===== src/rtl/cacheline_mem_arbiter_pkg.sv =====
// Shared types for the cacheline memory arbiter: widths, FSM states and the
// latched request record that drives the memory port for a whole transaction.
package cacheline_mem_arbiter_pkg;

    localparam int ARB_ADDR_W = 32;
    localparam int ARB_LINE_W = 256;

    typedef enum logic [1:0] {
        ARB_IDLE,
        ARB_GRANT_I,
        ARB_GRANT_D
    } arb_state_t;

    typedef struct packed {
        logic [ARB_ADDR_W-1:0] addr;
        logic                  write;
        logic [ARB_LINE_W-1:0] wdata;
    } arb_req_t;

    localparam logic LAST_ICACHE = 1'b0;
    localparam logic LAST_DCACHE = 1'b1;

endpackage


===== src/rtl/cacheline_mem_arbiter_rr.sv =====
// Two-way round-robin pick, purely combinational: bit 0 is icache, bit 1 dcache.
// On a tie the side that did not win last time is granted.
module cacheline_mem_arbiter_rr
    import cacheline_mem_arbiter_pkg::*;
(
    input  logic [1:0] req,
    input  logic       last,
    output logic [1:0] grant
);

    always_comb begin
        grant = 2'b00;
        unique case (req)
            2'b01:   grant = 2'b01;
            2'b10:   grant = 2'b10;
            2'b11:   grant = (last == LAST_DCACHE) ? 2'b01 : 2'b10;
            default: grant = 2'b00;
        endcase
    end

endmodule


===== src/rtl/cacheline_mem_arbiter.sv =====
// Shares one cacheline memory port between icache (read) and dcache (read/write-back).
// Memory strobe rises the cycle after a grant; waiting requesters simply stay asserted.
module cacheline_mem_arbiter
    import cacheline_mem_arbiter_pkg::*;
#(
    parameter int ADDR_WIDTH = ARB_ADDR_W,
    parameter int LINE_WIDTH = ARB_LINE_W
) (
    input  logic                  clk,
    input  logic                  rst,
    input  logic [ADDR_WIDTH-1:0] i_addr,
    input  logic                  i_read,
    output logic [LINE_WIDTH-1:0] i_rdata,
    output logic                  i_resp,
    input  logic [ADDR_WIDTH-1:0] d_addr,
    input  logic                  d_read,
    input  logic                  d_write,
    input  logic [LINE_WIDTH-1:0] d_wdata,
    output logic [LINE_WIDTH-1:0] d_rdata,
    output logic                  d_resp,
    output logic [ADDR_WIDTH-1:0] mem_addr,
    output logic                  mem_read,
    output logic                  mem_write,
    output logic [LINE_WIDTH-1:0] mem_wdata,
    input  logic [LINE_WIDTH-1:0] mem_rdata,
    input  logic                  mem_resp
);

    arb_state_t            state_q, state_d;
    arb_req_t              req_q, req_d;
    logic                  last_q, last_d;
    logic                  mem_read_q, mem_read_d;
    logic                  mem_write_q, mem_write_d;
    logic [LINE_WIDTH-1:0] i_rdata_q, i_rdata_d;
    logic [LINE_WIDTH-1:0] d_rdata_q, d_rdata_d;
    logic [1:0]            grant;

    cacheline_mem_arbiter_rr u_rr (
        .req   ({d_read | d_write, i_read}),
        .last  (last_q),
        .grant (grant)
    );

    assign mem_addr  = req_q.addr;
    assign mem_wdata = req_q.wdata;
    assign mem_read  = mem_read_q;
    assign mem_write = mem_write_q;

    always_comb begin
        state_d     = state_q;
        req_d       = req_q;
        last_d      = last_q;
        mem_read_d  = mem_read_q;
        mem_write_d = mem_write_q;
        i_rdata_d   = i_rdata_q;
        d_rdata_d   = d_rdata_q;
        i_resp      = 1'b0;
        d_resp      = 1'b0;
        i_rdata     = i_rdata_q;
        d_rdata     = d_rdata_q;

        unique case (state_q)
            ARB_IDLE: begin
                if (grant[0]) begin
                    state_d     = ARB_GRANT_I;
                    req_d.addr  = i_addr;
                    req_d.write = 1'b0;
                    req_d.wdata = '0;
                    last_d      = LAST_ICACHE;
                    mem_read_d  = 1'b1;
                end else if (grant[1]) begin
                    // Read and write together is illegal; the write wins.
                    state_d     = ARB_GRANT_D;
                    req_d.addr  = d_addr;
                    req_d.write = d_write;
                    req_d.wdata = d_wdata;
                    last_d      = LAST_DCACHE;
                    mem_read_d  = ~d_write;
                    mem_write_d = d_write;
                end
            end
            ARB_GRANT_I: begin
                if (mem_resp) begin
                    i_resp      = 1'b1;
                    i_rdata     = mem_rdata;
                    i_rdata_d   = mem_rdata;
                    state_d     = ARB_IDLE;
                    mem_read_d  = 1'b0;
                    mem_write_d = 1'b0;
                end
            end
            ARB_GRANT_D: begin
                if (mem_resp) begin
                    d_resp      = 1'b1;
                    state_d     = ARB_IDLE;
                    mem_read_d  = 1'b0;
                    mem_write_d = 1'b0;
                    if (req_q.write) begin
                        d_rdata = '0;
                    end else begin
                        d_rdata   = mem_rdata;
                        d_rdata_d = mem_rdata;
                    end
                end
            end
            default: state_d = ARB_IDLE;
        endcase
    end

    always_ff @(posedge clk or negedge rst) begin
        if (!rst) begin
            state_q     <= ARB_IDLE;
            req_q       <= '0;
            last_q      <= LAST_DCACHE;
            mem_read_q  <= 1'b0;
            mem_write_q <= 1'b0;
            i_rdata_q   <= '0;
            d_rdata_q   <= '0;
        end else begin
            state_q     <= state_d;
            req_q       <= req_d;
            last_q      <= last_d;
            mem_read_q  <= mem_read_d;
            mem_write_q <= mem_write_d;
            i_rdata_q   <= i_rdata_d;
            d_rdata_q   <= d_rdata_d;
        end
    end

    a_no_idle_resp: assert property (@(posedge clk) disable iff (!rst)
        (state_q == ARB_IDLE) |-> !mem_resp);
    a_d_rw_exclusive: assert property (@(posedge clk) disable iff (!rst)
        !(d_read && d_write));
    a_i_aligned: assert property (@(posedge clk) disable iff (!rst)
        (state_q == ARB_IDLE && i_read) |-> (i_addr[4:0] == 5'd0));
    a_d_aligned: assert property (@(posedge clk) disable iff (!rst)
        (state_q == ARB_IDLE && (d_read || d_write)) |-> (d_addr[4:0] == 5'd0));

endmodule


===== config.mk =====
export PLATFORM = asap7
export DESIGN_NAME = cacheline_mem_arbiter
export DESIGN_NICKNAME = d
export VERILOG_FILES = /design/src/rtl/cacheline_mem_arbiter_pkg.sv /design/src/rtl/cacheline_mem_arbiter_rr.sv /design/src/rtl/cacheline_mem_arbiter.sv
export SDC_FILE = /design/constraint.sdc
export NUM_CORES = 1
export LEC_CHECK = 0
export BUFFER_PORTS_ARGS = -buffer_cell BUFx2_ASAP7_75t_R
export CAP_MARGIN = 0
export CORE_AREA = 1 1 46.3 46.5
export CORNER = TC
export CTS_CLUSTER_DIAMETER = 10
export DETAILED_ROUTE_END_ITERATION = 10
export DIE_AREA = 0 0 47.3 47.5
export HOLD_SLACK_MARGIN = 15.0
export SKIP_LAST_GASP = 1
export SLEW_MARGIN = 10
export SYNTH_ARGS = -nofsm -noshare
export SYNTH_HDL_FRONTEND = slang
export SYNTH_SLANG_ARGS = --single-unit
export TNS_END_PERCENT = 5

===== constraint.sdc =====
# times in ps, capacitances in fF
create_clock -name clk -period 390 [get_ports clk]
set_input_delay 78 -clock clk [delete_from_list [all_inputs] [get_ports clk]]
set_output_delay 78 -clock clk [all_outputs]
set_load 2 [all_outputs]

===== asap7_excerpts/config.mk =====
# Some lines of asap7/config.mk
# The design's config.mk overrides what is set with ?=.
export DONT_USE_CELLS          = *x1p*_ASAP7* *xp*_ASAP7*
export DONT_USE_CELLS          += SDF* ICG*
export IO_PLACER_H             ?= M4
export IO_PLACER_V             ?= M5
export MIN_ROUTING_LAYER       ?= M2
export MIN_CLK_ROUTING_LAYER   ?= M4
export MAX_ROUTING_LAYER       ?= M7

===== asap7_excerpts/tech.lef =====
# Some lines of asap7/lef/asap7_tech_1x_201209.lef
LAYER M2
  TYPE ROUTING ;
  DIRECTION HORIZONTAL ;
  WIDTH 0.018 ;
  PITCH 0.045 0.036 ;
END M2
LAYER M3
  TYPE ROUTING ;
  DIRECTION VERTICAL ;
  PITCH 0.036 ;
  WIDTH 0.018 ;
END M3
LAYER M4
  TYPE ROUTING ;
  DIRECTION HORIZONTAL ;
  PITCH 0.048 ;
  WIDTH 0.024 ;
END M4
LAYER M5
  TYPE ROUTING ;
  DIRECTION VERTICAL ;
  PITCH 0.048 ;
  WIDTH 0.024 ;
END M5
LAYER M6
  TYPE ROUTING ;
  DIRECTION HORIZONTAL ;
  PITCH 0.064 ;
  WIDTH 0.032 ;
END M6
LAYER M7
  TYPE ROUTING ;
  DIRECTION VERTICAL ;
  PITCH 0.064 ;
  WIDTH 0.032 ;
  TYPE ROUTING ;
  DIRECTION VERTICAL ;
END M7
# Some lines of asap7/lef/asap7sc7p5t_28_R_1x_220121a.lef
SITE asap7sc7p5t
  CLASS CORE ;
  SIZE 0.054 BY 0.270 ;
END asap7sc7p5t

===== asap7_excerpts/setRC.tcl =====
# Some lines of asap7/setRC.tcl
# Resistance in kohm and capacitance in fF, per um of wire. Final timing uses extracted values instead.
set_layer_rc -layer M2 -resistance 4.62311E-02 -capacitance 1.84542E-01
set_layer_rc -layer M3 -resistance 3.63251E-02 -capacitance 1.53955E-01
set_layer_rc -layer M4 -resistance 2.03083E-02 -capacitance 1.89434E-01
set_layer_rc -layer M5 -resistance 1.93005E-02 -capacitance 1.71593E-01
set_layer_rc -layer M6 -resistance 1.18619E-02 -capacitance 1.76146E-01
set_layer_rc -layer M7 -resistance 1.25311E-02 -capacitance 1.47030E-01
set_wire_rc -signal -resistance 3.23151E-02 -capacitance 1.73323E-01
set_wire_rc -clock -resistance 5.13971E-02 -capacitance 1.44549E-01

===== asap7_excerpts/cells.lib =====
/* Excerpt of the cell library that the flow read, with its values unchanged. It holds, for a
   selection of cell families, the type with the most total area after synthesis of run 1. It also
   covers part of the worst setup path after synthesis of run 1. Delay tables are given for some
   arcs of that path. The other tables are samples, cut to their first index points. Units and
   nominal conditions, the same in each file, are given once. Everything else is left out. */
/* asap7/lib/NLDM/asap7sc7p5t_AO_RVT_TT_nldm_211120.lib.gz */
library (asap7sc7p5t_AO_RVT_TT_nldm_211120) {
  delay_model : table_lookup;
  capacitive_load_unit (1,ff);
  leakage_power_unit : "1pW";
  time_unit : "1ps";
  voltage_unit : "1V";
  nom_temperature : 25;
  nom_voltage : 0.7;
  operating_conditions (PVT_0P7V_25C) {
    process : 1;
    temperature : 25;
    voltage : 0.7;
  }
  lu_table_template (delay_template_7x7_x1) {
    variable_1 : input_net_transition;
    variable_2 : total_output_net_capacitance;
  }
  cell (AO21x1_ASAP7_75t_R) {
    area : 0.08748;
    leakage_power () {
      value : 121.333;
    }
    pin (Y) {
      direction : output;
      function : "(A1 * A2) + (B)";
      timing () {
        related_pin : "A2";
        timing_sense : positive_unate;
        timing_type : combinational;
        cell_fall (delay_template_7x7_x1) {
          index_1 ("5, 10, 20, 40, 80, 160, 320");
          index_2 ("0.72, 1.44, 2.88, 5.76, 11.52, 23.04, 46.08");
          values ( \
            "18.8993, 21.9158, 27.1458, 36.7926, 55.5609, 92.9036, 167.492", \
            "20.3209, 23.341, 28.467, 38.1198, 56.8965, 94.2451, 168.837", \
            "23.3386, 26.3504, 31.5679, 41.2373, 60.0472, 97.4092, 171.982", \
            "28.2761, 31.4172, 36.8163, 46.514, 65.2414, 102.576, 177.176", \
            "35.1346, 38.3814, 43.853, 53.7463, 72.7057, 110.02, 184.604", \
            "44.605, 48.0888, 53.7249, 63.6852, 82.6602, 120.276, 195.039", \
            "57.8188, 61.7924, 67.9445, 78.1838, 97.1148, 134.594, 209.28" \
          );
        }
      }
    }
    pin (A1) {
      direction : input;
      capacitance : 0.556025;
    }
    pin (A2) {
      direction : input;
      capacitance : 0.57002;
    }
    pin (B) {
      direction : input;
      capacitance : 0.570737;
    }
  }
}
/* asap7/lib/NLDM/asap7sc7p5t_INVBUF_RVT_TT_nldm_220122.lib.gz */
library (asap7sc7p5t_INVBUF_RVT_TT_nldm_211120) {
  lu_table_template (delay_template_7x7_x1) {
    variable_1 : input_net_transition;
    variable_2 : total_output_net_capacitance;
  }
  cell (BUFx2_ASAP7_75t_R) {
    area : 0.0729;
    leakage_power () {
      value : 136.426;
    }
    pin (Y) {
      direction : output;
      function : "A";
    }
    pin (A) {
      direction : input;
      capacitance : 0.534279;
    }
  }
  cell (INVx2_ASAP7_75t_R) {
    area : 0.05832;
    pin (Y) {
      direction : output;
      function : "!A";
      timing () {
        related_pin : "A";
        timing_sense : negative_unate;
        timing_type : combinational;
        cell_fall (delay_template_7x7_x1) {
          index_1 ("5, 10, 20, 40, 80, 160, 320");
          index_2 ("1.44, 2.88, 5.76, 11.52, 23.04, 46.08, 92.16");
          values ( \
            "5.72438, 8.12161, 12.8499, 22.1735, 40.862, 78.2716, 153.012", \
            "7.30973, 9.83937, 14.5092, 23.8839, 42.5137, 79.938, 154.639", \
            "9.59509, 12.9774, 18.1067, 27.4291, 46.1422, 83.5147, 158.124", \
            "12.5998, 17.2747, 24.2315, 34.7631, 53.3924, 90.5851, 165.239", \
            "16.4394, 22.9061, 32.6405, 46.77, 67.9027, 104.956, 179.416", \
            "21.1929, 30.1373, 43.4081, 62.7872, 91.71, 134.283, 208.809", \
            "26.7563, 38.9331, 57.5861, 84.5454, 124.127, 182.486, 267.653" \
          );
        }
      }
    }
    pin (A) {
      direction : input;
      capacitance : 1.19281;
    }
  }
}
/* asap7/lib/NLDM/asap7sc7p5t_SEQ_RVT_TT_nldm_220123.lib */
library (asap7sc7p5t_SEQ_RVT_TT_nldm_220123) {
  power_lut_template (passive_power_template_7x1) {
    variable_1 : input_transition_time;
  }
  cell (DFFASRHQNx1_ASAP7_75t_R) {
    area : 0.37908;
    leakage_power () {
      value : 288.555;
    }
    pin (QN) {
      direction : output;
      function : "IQN";
    }
    pin (CLK) {
      direction : input;
      capacitance : 0.462899;
      internal_power () {
        when : "(!D * !RESETN * !SETN * !QN)";
        rise_power (passive_power_template_7x1) {
          index_1 ("5, 10, 20");
          values ( \
            "0.267014, 0.264108, 0.259228" \
          );
        }
      }
    }
    pin (D) {
      direction : input;
      capacitance : 0.561679;
    }
    pin (RESETN) {
      direction : input;
      capacitance : 0.73979;
    }
    pin (SETN) {
      direction : input;
      capacitance : 1.07945;
    }
    ff (IQN,IQNN) {
      clear : "!SETN";
      clocked_on : "CLK";
      next_state : "!D";
      preset : "!RESETN";
    }
  }
}

Cells and area after synthesis of run 1, for the excerpt's cell types --
Instances and area:
- DFFASRHQNx1 | count 806, total area 305.538 um^2
- AO21x1 | count 517, total area 45.227 um^2
- BUFx2 | count 551, total area 40.168 um^2
- INVx2 | count 2, total area 0.117 um^2
- types not in the excerpt (28) | count 2081, total area 181.302 um^2
- all cells | count 3957, total area 572.352 um^2

Cell delays on the worst setup path before layout of run 1 --
Ideal clock, no wire load.
Launch: kind input port to output port, input arrival 78.0 ps
Arcs:
- INVx2 | timing arc A to Y, edges rise to fall, input slew 0.0 ps, load 1.64 fF, arc delay 4.4 ps
- BUFx2 | timing arc A to Y, edges fall to fall, input slew 5.8 ps, load 5.36 fF, arc delay 26.3 ps
- OR3x1 | timing arc B to Y, edges fall to fall, input slew 22.3 ps, load 2.96 fF, arc delay 41.3 ps
- BUFx3 | timing arc A to Y, edges fall to fall, input slew 26.7 ps, load 6.30 fF, arc delay 30.7 ps
- BUFx3 | timing arc A to Y, edges fall to fall, input slew 18.9 ps, load 5.70 fF, arc delay 27.5 ps
- AO21x1 | timing arc A2 to Y, edges fall to fall, input slew 17.4 ps, load 2.00 fF, arc delay 27.6 ps
End of the path: arrival 235.9 ps, required time 312.0 ps, path slack 76.1 ps

==> results.sh, run 1 <==
export IMPL_status="complete, but fails checks"
export IMPL_failed_checks="negative setup slack"
export IMPL_dieArea_sq_mm=0.00225
export IMPL_synthDistinctLibCells=32
export IMPL_io_pins=1386
export IMPL_fmax_mhz=2100
export IMPL_cp_start_kind="flip-flop"
export IMPL_h_tree_depth=2
export IMPL_syn_area_per_cell_sq_um=0.145
export IMPL_cts_tree="done"
export IMPL_synth_seq_cells=806
export IMPL_r2r_slack_ps=7
export IMPL_drt_pass1_iterations=7
export IMPL_gp_congestion=0.646
export IMPL_final_setup_viol_count=514
export IMPL_synth_simple_area_share_pct=10.5
export IMPL_grt_first_pass_wirelength_microns=32600
export IMPL_routed_wl_microns=24200
export IMPL_dr_wl_m3_microns=10800
export IMPL_root_buffer="BUFx16f"
export IMPL_wl_per_cell_microns=3.42
export IMPL_fillers=9550
export IMPL_max_cap_violations=0
export IMPL_dr_wl_m4_microns=4470
export IMPL_clock_skew_ps=16.0
export IMPL_detail_route_antenna_nets=0
export IMPL_yosysWarnings=1
export IMPL_synth_xor_xnor_area_share_pct=0.0280
export IMPL_period_share_pct=122
export IMPL_hp_class="input port to flip-flop"
export IMPL_criticalPathCategory="flip-flop to output pin"
export IMPL_slowest_stage="AND5x1"
export IMPL_drtIter0Drc=1390
export IMPL_drt_vias_per_instance=7.56
export IMPL_grt_total_usage_pct=12.2
export IMPL_clkPwrFrac_pct=18.0
export IMPL_power_frac_comb_pct=52.7
export IMPL_tightestPinTransition_ps=283
export IMPL_ir_drop_mv=7.24
export IMPL_synthCells=3957
export IMPL_p_leak_uw=0.579
export IMPL_p_seq_share_pct=29.3
export IMPL_initial_core_util_pct=27.9
export IMPL_crit_buf_inv=3
export IMPL_overflow=0
export IMPL_core_rowCount=168
export IMPL_cpPeakStageDelay_ps=69
export IMPL_final_hold_viol_count=0
export IMPL_wl_m2_microns=7690
export IMPL_slew_headroom_pct=11.4
export IMPL_swShare_pct=38.8
export IMPL_placed_area_sq_um=696
export IMPL_dp_hpwl_microns=18200
export IMPL_synth_fa_ha_area_share_pct=0
export IMPL_dr_total_vias=53570
export IMPL_fin_nets=7199
export IMPL_drc_errors=0
export IMPL_crit_chain="BUFx6f > BUFx6f > AND5x1 > AO21x1 > BUFx3"
export IMPL_critPathTopFamily="buffers and inverters"
export IMPL_cts_sinks=806
export IMPL_die_h_microns=47.5
export IMPL_slew_viol_final=0
export IMPL_crit_required_ps=312
export IMPL_power_density_mw_per_mm2=18800
export IMPL_design_area_sq_um=800
export IMPL_rsz0062_at_grt="true"
export IMPL_place_ws_ps=-15.5
export IMPL_cts_max_path_buffers=3
export IMPL_synth_comb_area_leader="compound AO/OA/AOI/OAI gates"
export IMPL_setup_total_negative_slack_ps=-32017
export IMPL_cp_common_cell="BUFx6f"
export IMPL_final_min_clock_period_ps=477
export IMPL_setup_ws_ps=-87.2
export IMPL_area_growth_syn_to_layout_pct=39.8
export IMPL_antennaDiodeCount=0
export IMPL_io_buffers=1385
export IMPL_synth_area_sq_um=572
export IMPL_clkLatencyLatePin_ps=101
export IMPL_grt_max_degree=91
export IMPL_cts_buffers=56
export IMPL_ys_seq_area_share_pct=53.4
export IMPL_worstPathArrival_ps=399
export IMPL_core_area_sq_mm=0.00205
export IMPL_p_switching_uw=5830
export IMPL_p_int_uw=9200
export IMPL_die_x_microns=47.3
export IMPL_grt_pass1_vias=45872
export IMPL_critPathMaxFanout=61
export IMPL_clk_pin_slew_ps=20
export IMPL_drive_gt1_share_pct=45.5
export IMPL_synth_compound_area_share_pct=21.1
export IMPL_end_kind="output pin"
## metrics by stage
stage	total power, uW	cells	hold slack (ps)	util [%]
after floorplan	9590	4762	51.3	-
after global placement	11800	6128	56.9	33.9
after detailed placement	11800	6128	57.1	33.9
after CTS	14900	7073	15.1	38.8
after global routing	15400	7085	19.1	39.0
final	15000	7085	27.9	39.0
## cells in the mapped netlist, drive strengths merged
master,number,area (sq um)
DFFASRHQN,806,306
OA21,253,25.8
AO21,517,45.2
OR4,250,25.5
BUF,651,50.5
AND5,254,29.6
OAI21,34,3.97
AND2,3,0.262
AND4,8,0.816
NOR2,1,0.0875
OR3,4,0.365
OR5,2,0.233
AO32,1,0.117
TIEHI,1,0.0437
AOI22,32,4.67
AOI211,1,0.175
OA211,35,4.08
AOI21,1,0.117
AO22,258,36.4
XOR2,1,0.160
NAND2,34,3.03
INV,810,35.5
## what timing repair did
item,in CTS,in global routing
pin swaps,10,10
cloned,13,8
endpoints found under the hold margin,614,0
gates resized for setup,85,39
endpoints found under the setup margin,514,516
hold buffers,810,0
setup buffers,17,5
## area by class of cell
cell class	count	area, sq um	area share, %
tie	806	35.3	4.41
clock inverter	35	8.16	1.02
timing repair buffer	2447	195	24.4
sequential	806	306	38.2
inverter	810	35.8	4.47
timing repair inverter	1	0.0875	0.0109
clock buffer	70	26.5	3.32
multi-input combinational	1689	181	22.7
tap	421	12.3	1.53
## state kept, by name (all words and copies together), names as in the netlist
signal     count
d_rdata_q    256
req_q          1
state_q        2
mem_wdata    256
mem_addr      32
mem_read       1
mem_write      1
i_rdata_q    256
last_q         1
## final timing paths
| kind | cells after the start | startpoint | to |
|---|---|---|---|
| max in group asynchronous | 4 | rst | i_rdata_q[1] |
| min in group asynchronous | 3 | rst | d_rdata_q[64] |
| hold reg to reg | 1 | mem_addr[17] | mem_addr[17] |
| setup reg to reg | 8 | state_q[0] | mem_wdata[158] |
| setup / recovery | 5 | req_q[256] | d_rdata[74] |
| hold / removal | 3 | mem_rdata[161] | d_rdata_q[161] |
## power groups by stage
stage / registers, uW / logic, uW / clock network (uW)
floorplan: 4420 / 5180 / 0
global placement: 4460 / 7350 / 0
detailed placement: 4460 / 7350 / 0
CTS: 4410 / 7800 / 2710
global route: 4450 / 8190 / 2790
finish: 4410 / 7920 / 2700
## worst register-to-register path: stages (launching register included)
cell and delay (ps):
DFFASRHQNx1 65, BUFx3 26, BUFx6f 27, OA211x2 63, OA21x2 27, BUFx3 33, BUFx6f 35, AO22x1 74
BUFx2 21
## routing by layer
layer	up-vias	global-route usage, %
M7	-	0
M6	6	0.149
M5	14	3.68
M4	942	7.37
M3	5450	22.9
M2	29442	26.4
M1	17716	-
## placed cells by master (no fill, tap or decap), drive strengths merged
| cell type | n |
|---|---|
| AOI211 | 1 |
| NAND2 | 34 |
| OAI21 | 34 |
| NOR2 | 1 |
| OR3 | 4 |
| AO21 | 517 |
| AND4 | 8 |
| CKINVDC | 18 |
| OR4 | 250 |
| AO32 | 1 |
| AOI21 | 1 |
| XOR2 | 1 |
| OA211 | 35 |
| BUF | 2517 |
| AND2 | 3 |
| OR5 | 2 |
| DFFASRHQN | 806 |
| AO22 | 258 |
| AND5 | 254 |
| AOI22 | 32 |
| INV | 828 |
| TIEHI | 806 |
| OA21 | 253 |
## kinds of logic (layout without fill, tap and decap cells)
| kind of cell | count (synthesis) | count (layout) |
|---|---|---|
| other | 1 | 806 |
| xor gates and xnor gates | 1 | 1 |
| DFF | 806 | 806 |
| and+or+nand+nor | 556 | 556 |
| buffers and inverters | 1461 | 3363 |
| AOI/OAI and AO/OA | 1132 | 1132 |
Power figures use the tool's default switching activity.
==> inputs of run 2 (changes only) <==
==> constraint.sdc (replaced) <==
# times in ps, capacitances in fF
create_clock -name clk -period 390 [get_ports clk]
set_input_delay 39 -clock clk [delete_from_list [all_inputs] [get_ports clk]]
set_output_delay 39 -clock clk [all_outputs]
set_load 2 [all_outputs]
==> run 2 against run 1 <==
Compared with the run above: the flow still finishes with violations (negative setup slack); critical path depth is 1 higher; power is 3.8% higher; via count is 12% higher; count of clock-buffer cells in the layout is 3 higher; cell count is 15% higher; design area is 9.4% higher; setup slack better by 31 ps; utilization is 3.7 points higher; flip-flop and latch count stayed put; wire length is 8.0% higher; critical endpoint is now d_rdata[137].
==> results.sh, run 2 (synthesis results as in run 1) <==
export IMPL_core_rowCount=168
export IMPL_placed_area_sq_um=686
export IMPL_io_pins=1386
export IMPL_worstPathArrival_ps=407
export IMPL_grt_pass1_vias=48052
export IMPL_final_setup_viol_count=516
export IMPL_dr_total_vias=59806
export IMPL_dieArea_sq_mm=0.00225
export IMPL_slew_headroom_pct=11.7
export IMPL_rsz0062_at_grt="true"
export IMPL_critPathTopFamily="buffers and inverters"
export IMPL_wl_m2_microns=7690
export IMPL_p_leak_uw=0.656
export IMPL_design_area_sq_um=876
export IMPL_crit_chain="BUFx6f > INVx13 > BUFx12f > AND5x2 > AO21x1 > BUFx2"
export IMPL_grt_first_pass_wirelength_microns=33600
export IMPL_setup_ws_ps=-55.7
export IMPL_cts_sinks=806
export IMPL_final_hold_viol_count=0
export IMPL_slew_viol_final=0
export IMPL_cts_tree="done"
export IMPL_drive_gt1_share_pct=53.1
export IMPL_dr_wl_m3_microns=12200
export IMPL_overflow=0
export IMPL_grt_max_degree=110
export IMPL_final_cell_mix="BUFx2 (3304), DFFASRHQNx1 (806), TIEHIx1 (806), INVx1 (805), AO21x1 (517)"
export IMPL_die_x_microns=47.3
export IMPL_dr_max_layer_used="M7"
export IMPL_drc_errors=0
export IMPL_cp_start_kind="flip-flop"
export IMPL_max_cap_violations=0
export IMPL_drtIter0Drc=1508
export IMPL_hp_class="input port to flip-flop"
export IMPL_crit_required_ps=351
export IMPL_fmax_mhz=2240
export IMPL_routed_wl_microns=26200
export IMPL_power_density_mw_per_mm2=17800
export IMPL_cpPeakStageDelay_ps=68
export IMPL_status="complete, but fails checks"
export IMPL_clk_pin_slew_ps=16
export IMPL_final_min_clock_period_ps=446
export IMPL_critPathMaxFanout=73
export IMPL_grt_total_usage_pct=12.5
export IMPL_tightestPinTransition_ps=283
export IMPL_core_area_sq_mm=0.00205
export IMPL_place_ws_ps=34.9
export IMPL_antennaDiodeCount=0
export IMPL_dp_hpwl_microns=17800
export IMPL_r2r_slack_ps=-8
export IMPL_die_h_microns=47.5
export IMPL_end_kind="output pin"
export IMPL_drt_pass1_iterations=6
export IMPL_io_buffers=1385
export IMPL_fin_util_pct=42.7
export IMPL_h_tree_depth=2
export IMPL_slowest_stage="AND5x2"
export IMPL_crit_buf_inv=4
export IMPL_wl_per_cell_microns=3.21
export IMPL_detail_route_antenna_nets=0
export IMPL_layout_commonest_cell="BUFx2"
export IMPL_ir_drop_mv=6.58
export IMPL_root_buffer="BUFx16f"
export IMPL_criticalPathCategory="flip-flop to output pin"
export IMPL_cts_buffers=54
export IMPL_period_share_pct=114
export IMPL_gp_congestion=0.641
export IMPL_cts_max_path_buffers=3
export IMPL_clkLatencyLatePin_ps=103
export IMPL_whs_ps=19.6
export IMPL_dr_wl_m4_microns=4800
export IMPL_failed_checks="negative setup slack"
export IMPL_area_growth_syn_to_layout_pct=53.0
export IMPL_clock_skew_ps=17.9
export IMPL_fin_nets=8266
export IMPL_initial_core_util_pct=27.9
export IMPL_drt_vias_per_instance=7.34
run 2: cell types whose count changed in the layout (fill, tap and decap cells not counted), sizes merged:
cell,change
BUF,+1069
CKINVDC,-8
INV,-1
run 2: path summary, 6_finish.rpt:
path / from / end / depth (start not counted)
min in group asynchronous: rst / d_rdata_q[250] / 5
hold reg to reg: d_rdata_q[162] / d_rdata_q[162] / 2
setup reg to reg: state_q[1] / mem_wdata[105] / 7
hold / removal: mem_rdata[99] / i_rdata_q[99] / 4
setup / recovery: state_q[1] / d_rdata[137] / 6
max in group asynchronous: rst / last_q / 6
run 2: area by class of cell:
type                       instances  area (sq um)
sequential                       806           306
timing repair inverter             4         0.437
fill                            9023          1180
tie                              806          35.3
clock inverter                    23          5.10
timing repair buffer            3513           272
inverter                         810          35.8
tap                              421          12.3
multi-input combinational       1689           183
clock buffer                      73          26.3
run 2: through the flow:
stage	total power (uW)	std cells	TNS (ps)
2_1_floorplan	9590	4762	0
3_3_place_gp	11600	6044	0
3_5_place_dp	11600	6044	0
4_1_cts	15100	7406	-25823
5_1_grt	16000	8145	-25027
6_report	15600	8145	-15755
run 2: metal layers:
layer  global-route usage [%]  vias to the layer above
M1                          -                    19843
M2                       26.0                    31877
M3                       24.0                     6941
M4                       7.51                     1111
M5                       4.30                       24
M6                      0.124                       10
M7                          0                        -
run 2: worst register-to-register path, delay by kind of cell, from the launching register on:
family                 cells  stage delay [ps]
buffers and inverters      4              113
DFF                        1               61
AOI/OAI and AO/OA          3              214
run 2: repair_timing:
item,CTS,global route
endpoints found under the setup margin,514,554
resized for setup,114,79
setup buffers,15,14
pin swaps,7,15
hold endpoints to repair,1181,615
gates cloned,16,17
hold buffers,1236,708
run 2: where the power goes:
part | leakage [uW] | internal (uW) | total (uW) | switching (uW)
clock | 0.0470 | 1560 | 2600 | 1040
sequential | 0.139 | 4050 | 4420 | 372
combinational | 0.469 | 3980 | 8580 | 4600
total | 0.656 | 9590 | 15600 | 6010
